File: config.mk
export PLATFORM = ihp-sg13g2
export DESIGN_NAME = ex_muldiv_unit
export DESIGN_NICKNAME = d
export VERILOG_FILES = /design/src/rtl/ex_muldiv_unit_pkg.sv /design/src/rtl/ex_muldiv_unit_div_core.sv /design/src/rtl/ex_muldiv_unit.sv
export SDC_FILE = /design/constraint.sdc
export NUM_CORES = 2
export LEC_CHECK = 0
export BUFFER_PORTS_ARGS = -buffer_cell sg13g2_buf_2
export CAP_MARGIN = 20
export CORE_MARGIN = 24
export CORE_UTILIZATION = 70
export CTS_BUF_LIST = sg13g2_buf_4 sg13g2_buf_8
export DETAILED_ROUTE_END_ITERATION = 8
export GPL_TIMING_DRIVEN = 0
export PLACE_DENSITY = 0.84
export SETUP_SLACK_MARGIN = 0.3
export SLEW_MARGIN = 5
export SYNTH_ARGS = -nofsm -noshare
export SYNTH_HDL_FRONTEND = slang
export SYNTH_SLANG_ARGS = --single-unit
File: constraint.sdc
create_clock -name clk -period 12 [get_ports clk]
set_input_delay 2.4 -clock clk [delete_from_list [all_inputs] [get_ports clk]]
set_output_delay 2.4 -clock clk [all_outputs]
set_load 0.1 [all_outputs]
File: src/rtl/ex_muldiv_unit_pkg.sv
// Shared types and constants for the EX-stage multiply/divide unit.
`default_nettype none

package ex_muldiv_unit_pkg;

  typedef enum logic [2:0] {
    MD_NONE  = 3'd0,
    MD_MULT  = 3'd1,
    MD_MULTU = 3'd2,
    MD_DIV   = 3'd3,
    MD_DIVU  = 3'd4,
    MD_MTHI  = 3'd5,
    MD_MTLO  = 3'd6,
    MD_RSVD  = 3'd7
  } md_op_t;

  typedef enum logic [1:0] {
    ST_IDLE   = 2'd0,
    ST_MUL    = 2'd1,
    ST_DIV    = 2'd2,
    ST_DIVFIX = 2'd3
  } md_state_t;

  localparam int DIV_ITERS   = 32;
  localparam int DIV_LATENCY = DIV_ITERS + 1;

  function automatic logic is_arith(md_op_t op);
    return (op == MD_MULT) || (op == MD_MULTU) || (op == MD_DIV) || (op == MD_DIVU);
  endfunction

endpackage

`default_nettype wire

File: src/rtl/ex_muldiv_unit_div_core.sv
// Iterative restoring unsigned divider: loads on start, one quotient bit per cycle.
`default_nettype none

module md_div_core
  import ex_muldiv_unit_pkg::*;
(
  input  logic        clk,
  input  logic        rst,
  input  logic        start,
  input  logic [31:0] dividend,
  input  logic [31:0] divisor,
  output logic [31:0] quotient,
  output logic [31:0] remainder,
  output logic        valid
);

  logic [31:0] rem_q, quo_q, dvs_q;
  logic [5:0]  cnt_q;
  logic        act_q;
  logic [32:0] rem_sh_w, diff_w;

  // Shift the next dividend bit into the partial remainder and trial-subtract.
  assign rem_sh_w = {rem_q, quo_q[31]};
  assign diff_w   = rem_sh_w - {1'b0, dvs_q};

  always_ff @(posedge clk) begin
    if (rst) begin
      rem_q <= '0;
      quo_q <= '0;
      dvs_q <= '0;
      cnt_q <= '0;
      act_q <= 1'b0;
    end else if (start) begin
      rem_q <= '0;
      quo_q <= dividend;
      dvs_q <= divisor;
      cnt_q <= 6'(DIV_ITERS);
      act_q <= 1'b1;
    end else if (cnt_q != 6'd0) begin
      if (!diff_w[32]) begin
        rem_q <= diff_w[31:0];
        quo_q <= {quo_q[30:0], 1'b1};
      end else begin
        rem_q <= rem_sh_w[31:0];
        quo_q <= {quo_q[30:0], 1'b0};
      end
      cnt_q <= cnt_q - 6'd1;
    end
  end

  assign quotient  = quo_q;
  assign remainder = rem_q;
  assign valid     = act_q & (cnt_q == 6'd0);

endmodule

`default_nettype wire

File: src/rtl/ex_muldiv_unit.sv
// EX-stage multiply/divide unit owning HI/LO; mul/div run as multi-cycle background ops.
`default_nettype none

module ex_muldiv_unit
  import ex_muldiv_unit_pkg::*;
#(
  parameter int unsigned MUL_LATENCY = 5
) (
  input  logic        clk,
  input  logic        rst,
  input  logic        start,
  input  logic [2:0]  op,
  input  logic        flush,
  input  logic [31:0] a,
  input  logic [31:0] b,
  output logic        busy,
  output logic        stall_req,
  output logic        done,
  output logic [31:0] hi,
  output logic [31:0] lo
);

  localparam int CNT_W = 5;

  md_state_t        state_q, state_d;
  logic [CNT_W-1:0] cnt_q, cnt_d;
  logic [31:0]      a_q, b_q, hi_q, lo_q, hi_d, lo_d;
  logic             sgn_q, done_q;

  md_op_t      op_w;
  logic        accept_w, mul_acc_w, div_acc_w, signed_op_w;
  logic        mul_wr_w, div_wr_w;
  logic [63:0] ma_w, mb_w, prod_w;
  logic [31:0] dvd_w, dvs_w, quo_w, rem_w;
  logic        div_valid_w, q_neg_w, r_neg_w;

  assign op_w        = md_op_t'(op);
  assign accept_w    = start & ~flush & (state_q == ST_IDLE);
  assign mul_acc_w   = accept_w & ((op_w == MD_MULT) | (op_w == MD_MULTU));
  assign div_acc_w   = accept_w & ((op_w == MD_DIV) | (op_w == MD_DIVU));
  assign signed_op_w = (op_w == MD_MULT) | (op_w == MD_DIV);

  // Divider works on magnitudes; signs are reapplied in DIVFIX from the latched operands.
  assign dvd_w = (signed_op_w & a[31]) ? -a : a;
  assign dvs_w = (signed_op_w & b[31]) ? -b : b;

  md_div_core u_div (
    .clk       (clk),
    .rst       (rst),
    .start     (div_acc_w),
    .dividend  (dvd_w),
    .divisor   (dvs_w),
    .quotient  (quo_w),
    .remainder (rem_w),
    .valid     (div_valid_w)
  );

  assign ma_w    = {{32{sgn_q & a_q[31]}}, a_q};
  assign mb_w    = {{32{sgn_q & b_q[31]}}, b_q};
  assign prod_w  = ma_w * mb_w;
  assign q_neg_w = sgn_q & (a_q[31] ^ b_q[31]);
  assign r_neg_w = sgn_q & a_q[31];

  always_ff @(posedge clk) begin
    if (rst) state_q <= ST_IDLE;
    else     state_q <= state_d;
  end

  always_comb begin
    state_d = state_q;
    cnt_d   = cnt_q;
    case (state_q)
      ST_IDLE: begin
        if (mul_acc_w) begin
          state_d = ST_MUL;
          cnt_d   = CNT_W'(MUL_LATENCY - 1);
        end else if (div_acc_w) begin
          state_d = ST_DIV;
          cnt_d   = CNT_W'(DIV_ITERS - 1);
        end
      end
      ST_MUL: begin
        if (cnt_q == '0) state_d = ST_IDLE;
        else             cnt_d   = cnt_q - 1'b1;
      end
      ST_DIV: begin
        if (cnt_q == '0) state_d = ST_DIVFIX;
        else             cnt_d   = cnt_q - 1'b1;
      end
      ST_DIVFIX: state_d = ST_IDLE;
      default:   state_d = ST_IDLE;
    endcase
  end

  always_comb begin
    busy      = (state_q != ST_IDLE);
    stall_req = busy | (start & is_arith(op_w));
    mul_wr_w  = (state_q == ST_MUL) && (cnt_q == '0);
    div_wr_w  = (state_q == ST_DIVFIX) && div_valid_w;
  end

  always_comb begin
    hi_d = hi_q;
    lo_d = lo_q;
    if (accept_w && (op_w == MD_MTHI)) hi_d = a;
    if (accept_w && (op_w == MD_MTLO)) lo_d = a;
    if (mul_wr_w) begin
      hi_d = prod_w[63:32];
      lo_d = prod_w[31:0];
    end
    if (div_wr_w) begin
      if (b_q == '0) begin
        lo_d = 32'hFFFF_FFFF;
        hi_d = a_q;
      end else begin
        lo_d = q_neg_w ? -quo_w : quo_w;
        hi_d = r_neg_w ? -rem_w : rem_w;
      end
    end
  end

  always_ff @(posedge clk) begin
    if (rst) begin
      cnt_q  <= '0;
      a_q    <= '0;
      b_q    <= '0;
      sgn_q  <= 1'b0;
      hi_q   <= '0;
      lo_q   <= '0;
      done_q <= 1'b0;
    end else begin
      cnt_q  <= cnt_d;
      hi_q   <= hi_d;
      lo_q   <= lo_d;
      done_q <= mul_wr_w | div_wr_w;
      if (mul_acc_w | div_acc_w) begin
        a_q   <= a;
        b_q   <= b;
        sgn_q <= signed_op_w;
      end
    end
  end

  assign done = done_q;
  assign hi   = hi_q;
  assign lo   = lo_q;

endmodule

`default_nettype wire

==> insert_results.sql <==
INSERT INTO impl_metrics (metric_group, metric, value, unit) VALUES
('status', 'status', 'finished with violations', ''),
('status', 'failed_checks', 'DRC', ''),
('logic_synthesis', 'synthTopCellsByCount', '1,997 x sg13g2_nand2_1, 1,817 x sg13g2_xnor2_1, 1,196 x sg13g2_o21ai_1', ''),
('logic_synthesis', 'ys_dominant_reg_cell', 'sg13g2_dfrbpq_1', ''),
('clock_tree', 'tritoncts_num_sinks', '240', ''),
('global_route', 'global_route_wire_length_before_repair', '665000', 'um'),
('setup_path', 'timing.critical_path.required', '12.15', 'ns'),
('timing', 'layout_worst_path_cycle_share', '0.780', ''),
('logic_synthesis', 'most_frequent_cell_after_synthesis', 'sg13g2_nand2_1', ''),
('placement', 'dpl_cell_area', '143000', 'um^2'),
('global_route', 'global_route.overflow_total', '0', ''),
('global_route', 'grt_antenna_before_repair', '1', ''),
('logic_synthesis', 'post_synth_main_area_contributors', 'sg13g2_xnor2_1 19%, sg13g2_nand2_1 11%, sg13g2_dfrbpq_1 8.6%, sg13g2_o21ai_1 8.0%, sg13g2_a21oi_1 6.0%', ''),
('setup_path', 'end_kind', 'flop', ''),
('timing', 'fmax', '0.107', 'GHz'),
('logic_synthesis', 'synthesis.area_per_instance', '11.0', 'um^2'),
('routing', 'detail_route.iter0.violations', '12800', ''),
('logic_synthesis', 'synthMuxAreaShare', '0.00972', ''),
('floorplanning', 'ios', '138', ''),
('power_and_ir_drop', 'cellLeakagePower', '3.81', 'uW'),
('clock_tree', 'clk_root_buf', 'sg13g2_buf_8', ''),
('clock_tree', 'postCtsHoldBufs', '0', ''),
('routing', 'drc_errors', '4', ''),
('logic_synthesis', 'ys_warnings', '1', ''),
('logic_synthesis', 'netlist_area', '136000', 'um^2'),
('power_and_ir_drop', 'pwr_density_cell', '22.5', 'nW/um^2'),
('timing', 'fin_skew', '0.0159', 'ns'),
('placement', 'port-buffer-count', '91', ''),
('clock_tree', 'cts_htree_levels', '3', ''),
('routing', 'routed_wire_length_per_instance', '35.5', 'um'),
('logic_synthesis', 'postSynthRegisterBits', '240', ''),
('timing', 'finalSetupViolations', '0', ''),
('cells_and_area', 'layout.nets', '13500', ''),
('hold_path', 'worst_hold_path_type', 'flop to flop', ''),
('clock_tree', 'cts.clk_slew.worst_paths', '0.03', 'ns'),
('setup_path', 'cp_data_arrival_time', '9.51', 'ns'),
('cells_and_area', 'post_layout_inst_area', '144000', 'um^2'),
('setup_path', 'critical_path_s_largest_stage_delay', '0.67', 'ns'),
('setup_path', 'r2r_worst_path_depth', '46', ''),
('timing', 'timing.final.crit_period', '9.35', 'ns'),
('routing', 'first_pass_iters', '9', ''),
('clock_tree', 'post_cts_resize_count', '0', ''),
('timing', 'worst-slew-pin-transition', '0.841', 'ns'),
('routing', 'totalWireLength', '475000', 'um'),
('placement', 'place.gp.congestion', '0.789', ''),
('cells_and_area', 'fraction_of_final_layout_cells_sized_beyond_drive_strength_1', '0.0590', ''),
('routing', 'detail_route_metal3_wl', '175000', 'um'),
('floorplanning', 'core_area', '193000', 'um^2'),
('logic_synthesis', 'yosys.area_share.simple', '0.301', ''),
('setup_path', 'setup.worst_path.start_class', 'flop', ''),
('logic_synthesis', 'synth_top_cell_by_area', 'sg13g2_xnor2_1', ''),
('timing', 'final-max-slew-violation-count', '0', ''),
('power_and_ir_drop', 'irDropWorstVdd', '2.09', 'mV'),
('global_route', 'grt_usage', '0.247', ''),
('logic_synthesis', 'xor_xnor_fraction_of_synth_area', '0.252', ''),
('routing', 'route.metal4.wl', '106000', 'um'),
('hold_path', 'min_delay_path_depth', '2', ''),
('floorplanning', 'die_area', '240000', 'um^2'),
('global_route', 'first_global_vias', '82900', ''),
('clock_tree', 'cts_buffers', '39', ''),
('routing', 'wl_on_metal2', '173000', 'um'),
('setup_path', 'critPathSlowestCell', 'sg13g2_a221oi_1', ''),
('routing', 'route.vias.total', '95800', ''),
('logic_synthesis', 'synth_comb_area_leader', 'simple AND/OR/NAND/NOR gates', ''),
('placement', 'dpl.hpwl', '411000', 'um'),
('logic_synthesis', 'synthCells', '12400', ''),
('logic_synthesis', 'top_cell_type_s_share_of_synthesized_area', '0.193', ''),
('placement', 'place.detailed.instances', '13300', ''),
('logic_synthesis', 'synth_compound_gate_area_share', '0.209', ''),
('setup_path', 'timing.critical_path.fanout_max', '8', ''),
('timing', 'drv_fanout', '0', '');
[state kept, by name, indices dropped and copies added (netlist names)]
register and count:
lo 32, done 1, state_q 2, u_div.quotient 32
sgn_q 1, cnt_q 5, hi 32, u_div.remainder 32
u_div.act_q 1, u_div.dvs_q 32, u_div.cnt_q 6, b_q 32
a_q 32
[area by class of cell]
type	instances	area, um^2
inverters	249	1360
fillers	9978	49000
clock buffers	41	967
multi-input cells	10200	105000
diodes	1	5.44
plain buffers	1693	17900
flip-flops and latches	240	11800
tie cells	240	1740
repair buffers	704	5270
[critical path: cells and delay by family, from the launching register on]
kind,cells,cell delay (ns)
simple gates,7,0.92
buf+inv,15,3.15
flops,1,0.22
xor+xnor,9,1.73
compound gates,15,3.18
[cells in the final DEF, fill, tap and decap left out, types with 299 or more instances in the layout]
cell and count:
sg13g2_xor2_1 556, sg13g2_nand3_1 299, sg13g2_buf_2 307, sg13g2_nor2_1 894, sg13g2_nand2_1 1997, sg13g2_buf_1 1691, sg13g2_o21ai_1 1196, sg13g2_xnor2_1 1817
sg13g2_a21o_1 322, sg13g2_a21oi_1 895
[through the flow]
stage | hold WS [ns] | power, uW | setup slack (ns) | util
after floorplan | 0.278 | 2220 | 6.48 | -
after global placement | 0.284 | 2570 | 4.47 | 0.719
after detailed placement | 0.288 | 2700 | 2.74 | 0.742
after CTS | 0.302 | 3160 | 2.70 | 0.747
after global routing | 0.318 | 3330 | 2.31 | 0.747
final | 0.307 | 3240 | 2.65 | 0.747
[per-layer routing]
layer | up-vias | share of wire | global-route usage
Metal5 | - | 0.046 | 0.0180
Metal2 | 42100 | 0.36 | 0.523
Metal1 | 42600 | - | -
Metal4 | 2094 | 0.22 | 0.128
Metal3 | 9012 | 0.37 | 0.347
[final timing paths]
| check | startpoint | to | slack (ns) |
|---|---|---|---|
| worst max-delay path | b_q[8]$_SDFFE_PP0P_ | hi[25]$_SDFFE_PP0P_ | 2.65 |
| worst min-delay path | hi[1]$_SDFFE_PP0P_ | hi[1]$_SDFFE_PP0P_ | 0.31 |
| worst max register to register | b_q[8]$_SDFFE_PP0P_ | hi[25]$_SDFFE_PP0P_ | 2.65 |
| worst min register to register | hi[1]$_SDFFE_PP0P_ | hi[1]$_SDFFE_PP0P_ | 0.31 |
[power breakdown]
part / switching, uW / total (uW) / internal [uW]
sequential: 15.8 / 1210 / 1190
combinational: 1030 / 1570 / 535
clock: 217 / 471 / 252
total: 1260 / 3240 / 1980
[cell families (layout without fill, tap and decap cells)]
family          after synthesis  count (layout)
xor+xnor                   2373            2373
mux                          72              72
compound gates             2865            2865
other cells                   1             241
buf+inv                    1942            2687
simple gates               4907            4907
flops                       240             240
Power figures use the tool's default switching activity.
